==> src/rtl/bist_sequencer_if.sv <==
// ----------------------------------------------------------------------------
// bist_sequencer_if
//
// Groups the BIST session signals shared by the sequencer and its surroundings.
// The request side (start/abort), the MISR feedback and the golden signature
// come from the system. The LFSR/adder/MISR strobes and the session status go
// back out.
//
//   master : system side. Drives start, abort, golden_sig and misr_sig.
//            Observes the strobes and the status.
//   slave  : the sequencer. Observes the requests and the signatures.
//            Drives lfsr_load, lfsr_en, dut_valid, misr_clr, misr_en, busy,
//            done, pass, pat_count and signature.
// ----------------------------------------------------------------------------
interface bist_sequencer_if #(
  parameter int PAT_CNT_W = 9,
  parameter int SIG_W     = 10
);
  // requests and signature inputs
  logic                 start;
  logic                 abort;
  logic [SIG_W-1:0]     golden_sig;
  logic [SIG_W-1:0]     misr_sig;

  // datapath strobes
  logic                 lfsr_load;
  logic                 lfsr_en;
  logic                 dut_valid;
  logic                 misr_clr;
  logic                 misr_en;

  // session status
  logic                 busy;
  logic                 done;
  logic                 pass;
  logic [PAT_CNT_W-1:0] pat_count;
  logic [SIG_W-1:0]     signature;

  modport master (
    output start, abort, golden_sig, misr_sig,
    input  lfsr_load, lfsr_en, dut_valid, misr_clr, misr_en,
    input  busy, done, pass, pat_count, signature
  );

  modport slave (
    input  start, abort, golden_sig, misr_sig,
    output lfsr_load, lfsr_en, dut_valid, misr_clr, misr_en,
    output busy, done, pass, pat_count, signature
  );
endinterface

==> src/rtl/bist_sequencer.sv <==
// ----------------------------------------------------------------------------
// bist_sequencer
//
// Runs one BIST session over the shared pattern datapath (LFSRs, LFSR
// managers, adder, MISR). A session goes through these steps:
//   1. Seed the LFSRs and clear the MISR.
//   2. Issue NUM_PATTERNS patterns.
//   3. Let the adder pipeline drain into the MISR.
//   4. Capture the signature and compare it with golden_sig.
//
// States: IDLE -> SEED -> RUN -> FLUSH -> COMPARE -> DONE.
//   SEED lasts exactly 1 cycle.
//   RUN lasts exactly NUM_PATTERNS cycles.
//   FLUSH lasts PIPE_LAT cycles. When PIPE_LAT is 0 the FSM skips FLUSH.
//   COMPARE lasts exactly 1 cycle.
//   DONE holds until a new start or an abort.
// abort returns the FSM to IDLE from any state and wins over start.
//
// Ports:
//   clk : system clock, rising edge
//   rst : asynchronous reset, active high
//   bus : bist_sequencer_if.slave, which carries:
//         start, abort       session request / termination
//         golden_sig         expected signature, sampled in COMPARE
//         misr_sig           live MISR signature
//         lfsr_load          load seeds into all LFSRs (SEED)
//         lfsr_en            advance LFSRs and managers (RUN)
//         dut_valid          adder enable (RUN)
//         misr_clr           clear the MISR (SEED)
//         misr_en            lfsr_en delayed by PIPE_LAT cycles
//         busy               SEED, RUN, FLUSH or COMPARE
//         done               session complete (DONE)
//         pass               signature matched; meaningful while done=1
//         pat_count          patterns issued this session, saturates at N
//         signature          signature captured in COMPARE
//
// Every output is a flop or a decode of flops. No input reaches an output
// combinationally.
// ----------------------------------------------------------------------------
module bist_sequencer #(
  parameter int NUM_PATTERNS = 256,  // 1 .. 2**PAT_CNT_W-1
  parameter int PAT_CNT_W    = 9,
  parameter int PIPE_LAT     = 1,    // 0 .. 3
  parameter int SIG_W        = 10
) (
  input  logic          clk,
  input  logic          rst,
  bist_sequencer_if.slave bus
);

  typedef enum logic [2:0] {
    S_IDLE,
    S_SEED,
    S_RUN,
    S_FLUSH,
    S_COMPARE,
    S_DONE
  } state_t;

  localparam logic [PAT_CNT_W-1:0] LAST_PAT   = PAT_CNT_W'(NUM_PATTERNS - 1);
  localparam logic [PAT_CNT_W-1:0] MAX_PAT    = PAT_CNT_W'(NUM_PATTERNS);
  // Last value of the flush counter before moving on to COMPARE.
  localparam logic [1:0]           FLUSH_LAST = 2'((PIPE_LAT > 0) ? PIPE_LAT - 1 : 0);

  state_t               state_q, state_d;
  logic [PAT_CNT_W-1:0] pat_cnt_q;
  logic [1:0]           flush_cnt_q;
  logic                 pass_q;
  logic [SIG_W-1:0]     sig_q;

  logic                 enter_seed;
  logic                 lfsr_en_w;
  logic                 misr_en_w;

  // --------------------------------------------------------------------------
  // State register
  // --------------------------------------------------------------------------
  // NOTE: clocked blocks use <= so every flop samples pre-edge values,
  // regardless of the order in which the blocks are evaluated.
  always_ff @(posedge clk or posedge rst) begin
    if (rst) state_q <= S_IDLE;
    else     state_q <= state_d;
  end

  // --------------------------------------------------------------------------
  // Next-state logic
  // --------------------------------------------------------------------------
  // NOTE: state_d takes its hold value before the case statement, so no path
  // leaves it unassigned and no latch is inferred.
  always_comb begin
    state_d = state_q;
    if (bus.abort) begin
      state_d = S_IDLE;
    end else begin
      unique case (state_q)
        S_IDLE:    if (bus.start) state_d = S_SEED;
        S_SEED:    state_d = S_RUN;
        S_RUN:     if (pat_cnt_q == LAST_PAT)
                     state_d = (PIPE_LAT == 0) ? S_COMPARE : S_FLUSH;
        S_FLUSH:   if (flush_cnt_q == FLUSH_LAST) state_d = S_COMPARE;
        S_COMPARE: state_d = S_DONE;
        S_DONE:    if (bus.start) state_d = S_SEED;
        default:   state_d = S_IDLE;
      endcase
    end
  end

  // SEED is reachable only from IDLE or DONE on start, never from itself.
  assign enter_seed = (state_d == S_SEED);

  // --------------------------------------------------------------------------
  // Pattern counter
  // --------------------------------------------------------------------------
  // The counter clears on the edge into SEED, so a restart from DONE already
  // shows 0 during SEED. It saturates at NUM_PATTERNS and never wraps inside
  // a session.
  always_ff @(posedge clk or posedge rst) begin
    if (rst) begin
      pat_cnt_q <= '0;
    end else if (bus.abort || enter_seed) begin
      pat_cnt_q <= '0;
    end else if (state_q == S_RUN && pat_cnt_q != MAX_PAT) begin
      pat_cnt_q <= pat_cnt_q + 1'b1;
    end
  end

  // --------------------------------------------------------------------------
  // Flush counter: counts the cycles spent in FLUSH. It holds 0 in every
  // other state.
  // --------------------------------------------------------------------------
  always_ff @(posedge clk or posedge rst) begin
    if (rst) begin
      flush_cnt_q <= '0;
    end else if (state_q == S_FLUSH && state_d == S_FLUSH) begin
      flush_cnt_q <= flush_cnt_q + 1'b1;
    end else begin
      flush_cnt_q <= '0;
    end
  end

  // --------------------------------------------------------------------------
  // Verdict and captured signature
  // --------------------------------------------------------------------------
  // pass clears on abort and on entry to SEED. It is set or cleared only by
  // COMPARE. An abort during COMPARE wins, so the capture is skipped and the
  // old signature stays.
  always_ff @(posedge clk or posedge rst) begin
    if (rst) begin
      pass_q <= 1'b0;
      sig_q  <= '0;
    end else if (bus.abort || enter_seed) begin
      pass_q <= 1'b0;
    end else if (state_q == S_COMPARE) begin
      pass_q <= (bus.misr_sig == bus.golden_sig);
      sig_q  <= bus.misr_sig;
    end
  end

  // --------------------------------------------------------------------------
  // MISR enable: lfsr_en delayed by PIPE_LAT cycles
  // --------------------------------------------------------------------------
  assign lfsr_en_w = (state_q == S_RUN);

  generate
    if (PIPE_LAT == 0) begin : g_no_delay
      assign misr_en_w = lfsr_en_w;
    end else begin : g_delay
      logic [PIPE_LAT-1:0] dly_q;

      // NOTE: this delay line is control state, not storage. Like every
      // other flop it is reset, and it also clears on SEED and on abort, so
      // an aborted session leaves no stray compaction cycles behind.
      always_ff @(posedge clk or posedge rst) begin
        if (rst) begin
          dly_q <= '0;
        end else if (bus.abort || state_q == S_SEED) begin
          dly_q <= '0;
        end else begin
          dly_q[0] <= lfsr_en_w;
          for (int i = 1; i < PIPE_LAT; i++) dly_q[i] <= dly_q[i-1];
        end
      end

      assign misr_en_w = dly_q[PIPE_LAT-1];
    end
  endgenerate

  // --------------------------------------------------------------------------
  // Outputs: decoded from state or taken straight from flops
  // --------------------------------------------------------------------------
  assign bus.lfsr_load = (state_q == S_SEED);
  assign bus.misr_clr  = (state_q == S_SEED);
  assign bus.lfsr_en   = lfsr_en_w;
  assign bus.dut_valid = lfsr_en_w;
  assign bus.misr_en   = misr_en_w;
  assign bus.busy      = (state_q == S_SEED)  || (state_q == S_RUN) ||
                         (state_q == S_FLUSH) || (state_q == S_COMPARE);
  assign bus.done      = (state_q == S_DONE);
  assign bus.pass      = pass_q;
  assign bus.pat_count = pat_cnt_q;
  assign bus.signature = sig_q;

endmodule

==> src/flat_wrapper.sv <==
// flat-port wrapper written by rule: the top's interface ports become plain ports
module bist_sequencer_flat 
#(
  parameter int NUM_PATTERNS = 256,                        
  parameter int PAT_CNT_W    = 9,
  parameter int PIPE_LAT     = 1,             
  parameter int SIG_W        = 10
)
  (clk, rst, bus_start, bus_abort, bus_golden_sig, bus_misr_sig, bus_lfsr_load, bus_lfsr_en, bus_dut_valid, bus_misr_clr, bus_misr_en, bus_busy, bus_done, bus_pass, bus_pat_count, bus_signature);
  bist_sequencer_if #(.PAT_CNT_W(PAT_CNT_W), .SIG_W(SIG_W)) bus_i ();
  input  logic clk;
  input  logic rst;
  input wire logic [$bits(bus_i.start)-1:0] bus_start;
  input wire logic [$bits(bus_i.abort)-1:0] bus_abort;
  input wire logic [$bits(bus_i.golden_sig)-1:0] bus_golden_sig;
  input wire logic [$bits(bus_i.misr_sig)-1:0] bus_misr_sig;
  output wire logic [$bits(bus_i.lfsr_load)-1:0] bus_lfsr_load;
  output wire logic [$bits(bus_i.lfsr_en)-1:0] bus_lfsr_en;
  output wire logic [$bits(bus_i.dut_valid)-1:0] bus_dut_valid;
  output wire logic [$bits(bus_i.misr_clr)-1:0] bus_misr_clr;
  output wire logic [$bits(bus_i.misr_en)-1:0] bus_misr_en;
  output wire logic [$bits(bus_i.busy)-1:0] bus_busy;
  output wire logic [$bits(bus_i.done)-1:0] bus_done;
  output wire logic [$bits(bus_i.pass)-1:0] bus_pass;
  output wire logic [$bits(bus_i.pat_count)-1:0] bus_pat_count;
  output wire logic [$bits(bus_i.signature)-1:0] bus_signature;
  assign bus_i.start = bus_start;
  assign bus_i.abort = bus_abort;
  assign bus_i.golden_sig = bus_golden_sig;
  assign bus_i.misr_sig = bus_misr_sig;
  assign bus_lfsr_load = bus_i.lfsr_load;
  assign bus_lfsr_en = bus_i.lfsr_en;
  assign bus_dut_valid = bus_i.dut_valid;
  assign bus_misr_clr = bus_i.misr_clr;
  assign bus_misr_en = bus_i.misr_en;
  assign bus_busy = bus_i.busy;
  assign bus_done = bus_i.done;
  assign bus_pass = bus_i.pass;
  assign bus_pat_count = bus_i.pat_count;
  assign bus_signature = bus_i.signature;
  bist_sequencer #(.NUM_PATTERNS(NUM_PATTERNS), .PAT_CNT_W(PAT_CNT_W), .PIPE_LAT(PIPE_LAT), .SIG_W(SIG_W)) u_core (.clk(clk), .rst(rst), .bus(bus_i));
endmodule
==> config.mk <==
export PLATFORM = asap7
export DESIGN_NAME = bist_sequencer_flat
export DESIGN_NICKNAME = d
export VERILOG_FILES = /design/src/rtl/bist_sequencer_if.sv /design/src/rtl/bist_sequencer.sv /design/src/flat_wrapper.sv
export SDC_FILE = /design/constraint.sdc
export NUM_CORES = 1
export LEC_CHECK = 0
export ABC_CLOCK_PERIOD_IN_PS = 310
export BUFFER_PORTS_ARGS = -buffer_cell BUFx2_ASAP7_75t_R
export CAP_MARGIN = 20
export CORE_MARGIN = 1
export CORE_UTILIZATION = 56
export CORNER = BC
export CTS_BUF_LIST = BUFx8_ASAP7_75t_R BUFx16f_ASAP7_75t_R
export CTS_CLUSTER_DIAMETER = 20
export DETAILED_ROUTE_END_ITERATION = 12
export HOLD_SLACK_MARGIN = 6.0
export PLACE_DENSITY = 0.86
export SYNTH_ARGS = -nofsm -noshare
export SYNTH_HDL_FRONTEND = slang
export SYNTH_SLANG_ARGS = --single-unit
==> constraint.sdc <==
# times in ps, capacitances in fF
create_clock -name clk -period 310 [get_ports clk]
set_input_delay 62 -clock clk [delete_from_list [all_inputs] [get_ports clk]]
set_output_delay 62 -clock clk [all_outputs]
set_load 2 [all_outputs]
Word level (Yosys, flattened, before mapping)
Index checks and enable logic that the tools add are counted.

Reduce and logical (&&, ||, !) cells: 13. Multiplexer cells: 11. Bitwise logic cells: 1. Add/subtract/negate cells: 2. Equal/unequal tests: 10.

Operators by type and width (count): $mux W9 (2); $pmux W3 S5 (1); $mux W3 (4); $eq A10 B10 Y1 (1); $add A9 B1 Y9 const B (1); $eq A3 B2 Y1 const B (3); $eq A9 B8 Y1 const B (1); $ne A9 B9 Y1 const B (1); $eq A3 B1 Y1 const B (2); $eq A3 B3 Y1 const B (2); $logic_or A1 B1 Y1 (5); $reduce_bool A2 Y1 (2); $logic_not A3 Y1 (1); $mux W1 (3); $add A2 B1 Y2 const B (1); $logic_and A1 B1 Y1 (2); $logic_not A2 Y1 (1); $mux W2 (1); $reduce_and A2 Y1 (1); $reduce_or A2 Y1 (1); $not A1 Y1 (1).

Input bits: 24. Output and inout port bits: 27. Bits in registers: 26. Logic and storage cells: 43.

Depth between registers and ports, before layout
Gate-level depths: netlist of the first run.

Depth in word-level cells: 8. Mapped depth: 7. Gate-level depth less buffers: 5.

Worst setup path after synthesis of the first run
Ideal clock, no wire load.

Kind: register -> register. Start: reg u_core.pat_cnt_q[0], in the netlist u_core.bus.pat_count[0]. End: reg u_core.pass_q, in the netlist u_core.bus.pass. Setup time: 5.9 ps. Slack: 98.5 ps. Required time: 304.1 ps. Cell stages (with the launch flop): 7. Clock period less this slack: 211.5 ps. Buffers on the path: 1. Data arrival time: 205.5 ps. Cells stage by stage: DFFASRHQNx1 > OR4x1 > OR4x1 > OR4x1 > AO221x1 > BUFx6f > OA211x2.

Longest elaborated chain between the ends: 7. Elaborated cells on any way between the ends: 8. Classes of those cells: eq/ne (2); mux (4); reduce/logical (2).

Ends and longest elaborated chain: start, declared (RTL line bist_sequencer.sv:66) `logic [PAT_CNT_W-1:0] pat_cnt_q;`; start signal, assigned (RTL line bist_sequencer.sv:123) `pat_cnt_q <= pat_cnt_q + 1'b1;`; $eq A9 B8 Y1 * (RTL line bist_sequencer.sv:98) `S_RUN: if (pat_cnt_q == LAST_PAT)`; $mux W3 * (RTL line bist_sequencer.sv:98); $pmux W3 S5 * (RTL line bist_sequencer.sv:95) `unique case (state_q)`; $mux W3 * (RTL line bist_sequencer.sv:92) `if (bus.abort) begin`; $eq A3 B1 Y1 * (RTL line bist_sequencer.sv:109) `assign enter_seed = (state_d == S_SEED);`; $logic_or A1 B1 Y1 * (RTL line bist_sequencer.sv:151) `end else if (bus.abort || enter_seed) begin`; $mux W1 or $reduce_bool A2 Y1 (tied branches); end signal, assigned (RTL line bist_sequencer.sv:154) `pass_q <= (bus.misr_sig == bus.golden_sig);`; end, declared (RTL line bist_sequencer.sv:68) `logic pass_q;`.

Mark *: on every way between the ends. The rest lies on a longest branch, timed or not. A chain may end at the register's enable or synchronous reset.

Worst setup path in the final report of the first run
Start: reg u_core.state_q[2]. End: out bus_lfsr_en.

Longest elaborated chain between the ends: 1.

Ends and longest elaborated chain: start, declared (RTL line bist_sequencer.sv:65) `state_t state_q, state_d;`; start signal, assigned (RTL line bist_sequencer.sv:82) `else state_q <= state_d;`; $eq A3 B2 Y1 (RTL line bist_sequencer.sv:162) `assign lfsr_en_w = (state_q == S_RUN);`; end, declared (RTL line flat_wrapper.sv:18) `output wire logic [$bits(bus_i.lfsr_en)-1:0] bus_lfsr_en;`.

No other way between the ends.

==> results of run 1 <==
[where the power goes]
group	leakage, uW	switching, uW	internal (uW)
clock	0.000506	39.6	45.8
sequential	0.00286	13.6	114
combinational	0.0106	46.0	53.9
[cells by family (layout without fill, tap and decap cells)]
kind of cell | count (synthesis) | after routing | synth area share
AND/OR/NAND/NOR | 51 | 51 | 0.224
XOR/XNOR | 16 | 16 | 0.120
other | 1 | 26 | 0.00204
AO/OA/AOI/OAI | 20 | 20 | 0.100
buffers and inverters | 36 | 82 | 0.0927
flip-flops | 26 | 26 | 0.461
[Yosys cell counts (all sizes together)]
library cell,count,area share
BUF,8,0.033
AND2,2,0.0082
DFFASRHQN,26,0.46
OR4,4,0.019
AOI21,2,0.011
AO221,1,0.0068
OR3,7,0.029
NOR2,3,0.012
AND5,3,0.016
AND3,9,0.037
NAND2,14,0.060
XNOR2,16,0.12
AO21,2,0.0082
OAI21,1,0.0055
OR5,1,0.0055
AND4,7,0.033
OR2,1,0.0041
OA21,11,0.052
INV,28,0.060
TIEHI,1,0.0020
OA211,3,0.016
[sequential cells by signal (all words and copies together), names as in the netlist]
register,flops
u_core.bus.signature,10
u_core.bus.pat_count,9
u_core.state_q,3
u_core.flush_cnt_q,2
u_core.bus.misr_en,1
u_core.bus.pass,1
[final cells by class]
type                            count  area [um2]  share of cell area
Clock buffer                        3       0.525              0.0192
Tap cell                           44        1.28              0.0470
Sequential cell                    26        9.86               0.361
Inverter                           28        1.28              0.0470
Clock inverter                      1      0.0729             0.00267
Tie cell                           26        1.14              0.0416
Multi-Input combinational cell     87        9.51               0.348
Timing Repair Buffer               50        3.65               0.133
[layer usage]
layer	vias to the layer above	share of wire	wire length, um	track usage
M6	0	0	0	0
M1	603	-	-	-
M2	831	0.32	133	0.158
M7	-	0	0	0
M4	40	0.089	37	0.0235
M5	0	0.084	35	0.0455
M3	123	0.50	211	0.171
[final timing paths]
kind | start | endpoint | depth (start not counted)
min in group asynchronous | rst | u_core.bus.signature[5]$_DFFE_PP0P_ | 2
worst min register to register | u_core.bus.signature[6]$_DFFE_PP0P_ | u_core.bus.signature[6]$_DFFE_PP0P_ | 2
worst max-delay path | u_core.state_q[2]$_DFF_PP0_ | bus_lfsr_en | 4
worst min-delay path | bus_abort | u_core.state_q[0]$_DFF_PP0_ | 2
worst max register to register | u_core.bus.pat_count[0]$_DFFE_PP0P_ | u_core.bus.pass$_DFFE_PP0P_ | 5
max in group asynchronous | rst | u_core.bus.pat_count[0]$_DFFE_PP0P_ | 2
[per-stage QoR]
stage               utilization  hold slack (ps)  power (uW)  cell area [um2]  instances
finish                    0.753             33.6         312             27.3        265
global route              0.753             32.2         323             27.3        265
CTS                       0.753             33.6         314             27.3        265
detailed placement        0.737             47.8         230             26.7        261
global placement          0.737             47.8         228             26.7        261
floorplan                     -             45.7         200             22.5        175
==> results.py, run 1 <==
metrics = {
    "run_status": {
        "outcome": "completed",
    },
    "sta": {
        "totalNegativeSetupSlack_ps": 0,
        "worstMarginPinSlew_ps": 157,
        "rsz0062_at_grt": "no",
        "hold_viol": 0,
        "timing.fmax_mhz": 3990,
        "skew_ps": 1.76,
        "fin_crit_ps": 251,
        "setup_viol": 0,
        "final_max_slew_viol_count": 0,
        "fin_crit_sh": 0.809,
        "worst_slack_ps": 59.1,
        "max_slew_margin": 0.509,
    },
    "floorplanning": {
        "core_um2": 36.2,
        "initial_core_util": 0.590,
        "io_pins": 51,
        "die_width_um": 8.18,
        "dieArea_um2": 66.9,
        "dieHeight_um": 8.18,
        "num_rows": 22,
    },
    "critical_path": {
        "worst-r2r-setup-slack_ps": 74,
        "worstSetupStartpointType": "flip-flop",
        "crit_type": "reg2out",
        "cp.required_ps": 248,
        "crit_chain": "INVx2, OR3x1, INVx1, BUFx2",
        "cp_slowest_stage_delay_ps": 63,
        "critPathTopFamily": "flip-flops",
        "worst_ep_arrival_time_ps": 189,
        "cpMaxStageDelayCell": "DFFASRHQNx1",
        "end_kind": "primary output",
        "worst-path-buf-inv": 3,
        "cp_max_fo": 8,
    },
    "detailed_routing": {
        "avgViaCountPerCell": 6.03,
        "wire_per_inst_um": 1.58,
        "drt_iter0_drc": 44,
        "drtAntennaViolNets": 0,
        "routed-via-count": 1597,
        "wl_um": 418,
        "route.detailed.drc": 0,
        "drtPass1Iterations": 4,
    },
    "logic_synthesis": {
        "seq_area_frac_synth": 0.461,
        "synth_area_um2": 21.4,
        "synth_cells": 150,
        "syn-mean-instance-area_um2": 0.143,
        "ys_ff_latch": 26,
        "synth_warnings": 1,
        "yosys.cell_types.count": 26,
    },
    "clock_network": {
        "numClockSinks": 26,
        "clk_pin_slew_ps": 14,
        "cts_made_buffers": 3,
        "htreeDepth": 1,
        "cts_buffer_depth": 2,
        "clk_latency_ps": 35,
        "cts_setup_buffers": 0,
        "cts_tree": "built",
        "cts-root-buf": "BUFx8",
        "cts_resized": 0,
        "holdBufCountCts": 0,
    },
    "global_route": {
        "grt-ovfl-total": 0,
        "track_usage": 0.0810,
        "grt_pass1_vias": 1642,
        "grt_max_degree": 27,
        "grt_pass1_wl_um": 699,
    },
    "final_layout": {
        "layout-drive-gt1-share": 0.412,
        "fill_cells": 191,
        "final_cell_mix": "BUFx2 (50), DFFASRHQNx1 (26), TIEHIx1 (26)",
        "syn2layout_area_growth_pct": 27.7,
        "layout.cells.most_common": "BUFx2",
        "nets": 246,
        "n_antenna_cell": 0,
    },
    "power_and_ir_drop": {
        "p_leak_uw": 0.0139,
        "vdd_drop_max_uv": 3940,
        "power_density_nw_per_um2": 11400,
    },
    "flow_run": {
        "drv_cap": 0,
    },
    "hold_path": {
        "min_path_type": "in2reg",
    },
    "place": {
        "place_ws_ps": 78.2,
        "hpwl_um": 340,
        "routabilityCongestion": 0.505,
        "portBuffers": 50,
    },
}
(Power assumes the default switching activity.)
==> run 2: changes to the inputs <==
- ABC_CLOCK_PERIOD_IN_PS: 310 -> 260
- CORE_UTILIZATION: 56 -> 52
- PLACE_DENSITY: 0.86 -> 0.81
- clock period: 310 -> 260 ps (I/O delays scaled with it)
==> run 2 against run 1 <==
  * Clock power increased by 13%
  * Global-route usage down 1.1 points
  * Largest cell class unchanged
  * Die area is 5.8% higher
  * Critical path depth stayed put
  * Final cell count is 0.75% higher
  * Utilization shrank 6.1 points
  * Register-to-register slack worse by 45 ps
  * Sequential share of layout area decreased by 0.096 points
  * Clock-buffer cell count is the same
  * Routed wire length shrank 8.4%
  * Critical path type unchanged
  * Total power is 17% higher
  * Non-clock buffer count is 1 higher
==> results.py, run 2 (synthesized netlist as in run 1, its figures left out) <==
metrics = {
    "run_status": {
        "outcome": "completed",
    },
    "final_layout": {
        "syn2layout_area_growth_pct": 28.0,
        "layout.cells.most_common": "BUFx2",
        "n_antenna_cell": 0,
        "nets": 247,
        "largest_reg_flops": 10,
        "final_cell_mix": "BUFx2 (50), DFFASRHQNx1 (26), TIEHIx1 (26)",
        "regArea_um2": 9.86,
        "fill_cells": 233,
        "layout-drive-gt1-share": 0.412,
        "multiInputGateArea_um2": 9.51,
    },
    "detailed_routing": {
        "route.detailed.drc": 0,
        "drtAntennaViolNets": 0,
        "drtPass1Iterations": 2,
        "routed-via-count": 1547,
        "wl_um": 383,
        "drt_iter0_drc": 41,
        "avgViaCountPerCell": 5.79,
        "wire_per_inst_um": 1.43,
    },
    "sta": {
        "timing.fmax_mhz": 4170,
        "worst_slack_ps": 20.2,
        "final_max_slew_viol_count": 0,
        "holdWs_ps": 23.9,
        "totalNegativeSetupSlack_ps": 0,
        "hold_viol": 0,
        "max_slew_margin": 0.511,
        "setup_viol": 0,
        "fin_crit_ps": 240,
        "skew_ps": 1.70,
        "worstMarginPinSlew_ps": 157,
        "fin_crit_sh": 0.922,
        "rsz0062_at_grt": "no",
    },
    "floorplanning": {
        "core_um2": 39.6,
        "num_rows": 23,
        "initial_core_util": 0.541,
        "io_pins": 51,
        "dieArea_um2": 70.8,
        "die_width_um": 8.41,
        "dieHeight_um": 8.41,
    },
    "critical_path": {
        "crit_chain": "INVx2, OR3x1, INVx1, BUFx2",
        "worst-r2r-setup-slack_ps": 29,
        "rr_startpoint": "u_core.bus.pat_count[2]$_DFFE_PP0P_",
        "cpMaxStageDelayCell": "DFFASRHQNx1",
        "reg2reg_depth": 5,
        "worstSetupStartpointType": "flip-flop",
        "worst_ep_arrival_time_ps": 188,
        "end_kind": "primary output",
        "reg2reg_to": "u_core.bus.pass$_DFFE_PP0P_",
        "cp_max_fo": 8,
        "crit_type": "reg2out",
        "cp.required_ps": 208,
        "cp_slowest_stage_delay_ps": 62,
    },
    "global_route": {
        "grt_pass1_wl_um": 636,
        "grt_pass1_vias": 1510,
        "grt_max_degree": 27,
        "track_usage": 0.0705,
        "grt-ovfl-total": 0,
    },
    "clock_network": {
        "cts_setup_buffers": 0,
        "clk_pin_slew_ps": 13,
        "cts-root-buf": "BUFx8",
        "clk_latency_ps": 35,
        "cts_tree": "built",
        "cts_buffer_depth": 2,
        "htreeDepth": 1,
        "holdBufCountCts": 0,
        "numClockSinks": 26,
        "cts_made_buffers": 3,
        "cts_resized": 0,
    },
    "power_and_ir_drop": {
        "p_leak_uw": 0.0141,
        "p_int_uw": 252,
        "vdd_drop_max_uv": 4160,
        "p_clk_frac": 0.263,
        "p_switching_uw": 113,
        "power_density_nw_per_um2": 13400,
        "finalPower_uw": 366,
        "power_frac_comb": 0.323,
        "power_frac_seq": 0.414,
        "swShare": 0.310,
    },
    "hold_path": {
        "min_to": "u_core.state_q[0]$_DFF_PP0_",
        "hp-start": "bus_abort",
        "min_path_type": "in2reg",
        "hold_depth": 2,
    },
    "place": {
        "routabilityCongestion": 0.496,
        "portBuffers": 50,
        "hpwl_um": 313,
        "place_ws_ps": 31.7,
    },
    "flow_run": {
        "drv_cap": 0,
    },
}
## run 2: power groups by stage
stage               sequential [uW]  clock (uW)  combinational, uW
floorplan                       151           0               87.0
global placement                154           0                118
detailed placement              154           0                119
CTS                             152        96.9                119
global route                    153         101                125
finish                          152        96.2                118
## run 2: area by class of cell
| class | count | share of cell area |
|---|---|---|
| Clock buffer | 3 | 0.0192 |
| Tap cell | 46 | 0.0490 |
| Sequential cell | 26 | 0.360 |
| Inverter | 28 | 0.0469 |
| Timing Repair Buffer | 51 | 0.136 |
| Tie cell | 26 | 0.0415 |
| Multi-Input combinational cell | 87 | 0.347 |
## run 2: metal layers
layer | vias to the layer above | GRT usage | routed length (um)
M7 | - | 0 | 0
M6 | 0 | 0 | 0
M5 | 0 | 0.0309 | 25
M4 | 36 | 0.0354 | 49
M3 | 102 | 0.142 | 186
M2 | 805 | 0.138 | 123
M1 | 604 | - | -
## run 2: metrics by stage
step	cells	area, um2	utilization
4_1_cts	267	27.4	0.692
2_1_floorplan	175	22.5	-
6_report	267	27.4	0.692
3_5_place_dp	264	26.9	0.679
5_1_grt	267	27.4	0.692
3_3_place_gp	264	26.9	0.679
## run 2: worst max path at each step
stage / from / end
final: u_core.state_q[2]$_DFF_PP0_ / bus_lfsr_en
after global routing: u_core.state_q[2]$_DFF_PP0_ / bus_dut_valid
after detailed placement: u_core.bus.pat_count[2]$_DFFE_PP0P_ / u_core.bus.pass$_DFFE_PP0P_
after CTS: u_core.state_q[2]$_DFF_PP0_ / bus_dut_valid
after global placement: u_core.bus.pat_count[0]$_DFFE_PP0P_ / u_core.bus.pass$_DFFE_PP0P_
after floorplan: u_core.bus.pat_count[0]$_DFFE_PP0P_ / u_core.bus.pass$_DFFE_PP0P_
## run 2: worst max-delay path: cells and delay by family, from the launching register on
kind / cells / cell delay, ps
buffers and inverters: 3 / 59
DFF: 1 / 62
and+or+nand+nor: 1 / 30
==> run 3: changes to the inputs <==
- BUFFER_PORTS_ARGS: -buffer_cell BUFx2_ASAP7_75t_R -> -buffer_cell BUFx3_ASAP7_75t_R
==> run 3 against run 2 <==
  * Final cell count up 0.37%
  * Flip-flop and latch count stayed put
  * Sequential power hardly changed
  * Highest routed layer unchanged
==> results.py, run 3 (synthesized netlist as in run 1, its figures left out) <==
metrics = {
    "final_layout": {
        "final_cell_mix": "BUFx3 (51), DFFASRHQNx1 (26), TIEHIx1 (26)",
        "n_antenna_cell": 0,
        "multiInputGateArea_um2": 9.51,
        "layout-drive-gt1-share": 0.414,
        "syn2layout_area_growth_pct": 32.2,
        "fill_cells": 185,
        "regArea_um2": 9.86,
        "nets": 247,
        "layout.cells.most_common": "BUFx3",
        "largest_reg_flops": 10,
    },
    "floorplanning": {
        "io_pins": 51,
        "dieArea_um2": 70.8,
        "num_rows": 23,
        "die_width_um": 8.41,
        "dieHeight_um": 8.41,
        "initial_core_util": 0.541,
        "core_um2": 39.6,
    },
    "power_and_ir_drop": {
        "swShare": 0.296,
        "p_leak_uw": 0.0155,
        "p_clk_frac": 0.291,
        "p_switching_uw": 118,
        "finalPower_uw": 398,
        "vdd_drop_max_uv": 5270,
        "power_frac_seq": 0.382,
        "power_frac_comb": 0.327,
        "power_density_nw_per_um2": 14100,
        "p_int_uw": 280,
    },
    "clock_network": {
        "htreeDepth": 1,
        "cts_buffer_depth": 2,
        "clk_pin_slew_ps": 14,
        "numClockSinks": 26,
        "clk_latency_ps": 35,
        "cts_resized": 0,
        "cts_made_buffers": 3,
        "cts-root-buf": "BUFx8",
        "cts_setup_buffers": 0,
        "cts_tree": "built",
        "holdBufCountCts": 0,
    },
    "critical_path": {
        "worstSetupStartpointType": "flip-flop",
        "cp_max_fo": 8,
        "end_kind": "primary output",
        "critPathTopFamily": "flip-flops",
        "cp.required_ps": 208,
        "worst-path-buf-inv": 3,
        "cp_slowest_stage_delay_ps": 62,
        "crit_chain": "INVx2, OR3x1, INVx1, BUFx3",
        "worst_ep_arrival_time_ps": 187,
        "crit_type": "reg2out",
        "cpMaxStageDelayCell": "DFFASRHQNx1",
    },
    "detailed_routing": {
        "routed-via-count": 1559,
        "drt_iter0_drc": 45,
        "drtPass1Iterations": 3,
        "wire_per_inst_um": 1.56,
        "drtAntennaViolNets": 0,
        "wl_um": 419,
        "dr_wl_m4_um": 35,
        "wl_m2_um": 143,
        "dr_wl_m3_um": 203,
        "avgViaCountPerCell": 5.82,
        "route.detailed.drc": 0,
    },
    "place": {
        "hpwl_um": 337,
        "portBuffers": 50,
        "routabilityCongestion": 0.492,
    },
    "sta": {
        "worstMarginPinSlew_ps": 159,
        "final_max_slew_viol_count": 0,
        "hold_viol": 0,
        "fin_crit_sh": 0.921,
        "totalNegativeSetupSlack_ps": 0,
        "max_slew_margin": 0.502,
        "setup_viol": 0,
        "fin_crit_ps": 239,
        "skew_ps": 2.05,
        "timing.fmax_mhz": 4180,
        "rsz0062_at_grt": "no",
    },
    "global_route": {
        "grt_pass1_wl_um": 666,
        "grt_max_degree": 27,
        "grt_pass1_vias": 1532,
        "grt-ovfl-total": 0,
        "track_usage": 0.0754,
    },
    "flow_run": {
        "drv_cap": 0,
    },
    "hold_path": {
        "min_path_type": "in2reg",
    },
    "run_status": {
        "outcome": "completed",
    },
}
run 3: cell types whose count changed in the layout (fill, tap and decap cells not counted):
cell   before  now
BUFx3       1   51
BUFx2      50    0
BUFx8       3    4
run 3: final cells by class:
| cell class | instances | share of cell area |
|---|---|---|
| inverters | 28 | 0.0454 |
| tie cells | 26 | 0.0402 |
| clock buffers | 4 | 0.0247 |
| well taps | 46 | 0.0474 |
| flip-flops and latches | 26 | 0.348 |
| repair buffers | 51 | 0.158 |
| multi-input cells | 87 | 0.336 |
run 3: metrics by stage:
| step | worst slack, ps | instances | hold WS [ps] | area, um2 | utilization |
|---|---|---|---|---|---|
| finish | 20.5 | 268 | 21.8 | 28.3 | 0.715 |
| global placement | 35.0 | 264 | 47.9 | 27.6 | 0.697 |
| detailed placement | 31.4 | 264 | 48.1 | 27.6 | 0.697 |
| CTS | 22.1 | 268 | 21.8 | 28.3 | 0.715 |
| floorplan | 48.5 | 175 | 45.7 | 22.5 | - |
| global route | 16.4 | 268 | 22.1 | 28.3 | 0.715 |
run 3: power groups by stage:
stage	Sequential, uW	Clock [uW]	Combinational [uW]
5_1_grt	153	120	135
6_report	152	116	130
4_1_cts	152	116	131
3_3_place_gp	154	0	129
2_1_floorplan	151	0	87.0
3_5_place_dp	154	0	130
run 3: worst paths after layout:
path / start / end / slack [ps] / cells after the start
max: u_core.state_q[2]$_DFF_PP0_ / bus_lfsr_en / 21 / 4
min: bus_abort / u_core.state_q[0]$_DFF_PP0_ / 22 / 2
max reg2reg: u_core.bus.pat_count[0]$_DFFE_PP0P_ / u_core.bus.pass$_DFFE_PP0P_ / 30 / 5
min reg2reg: u_core.bus.signature[9]$_DFFE_PP0P_ / u_core.bus.signature[9]$_DFFE_PP0P_ / 48 / 2
max in group asynchronous: rst / u_core.flush_cnt_q[0]$_DFF_PP0_ / 182 / 2
min in group asynchronous: rst / u_core.bus.signature[5]$_DFFE_PP0P_ / 54 / 2
run 3: metal layers:
metal,GRT usage,vias up,share of wire
M3,0.154,86,0.48
M4,0.0252,35,0.084
M6,0,0,0
M2,0.148,833,0.34
M7,0,-,0
M1,-,605,-
M5,0.0447,0,0.086
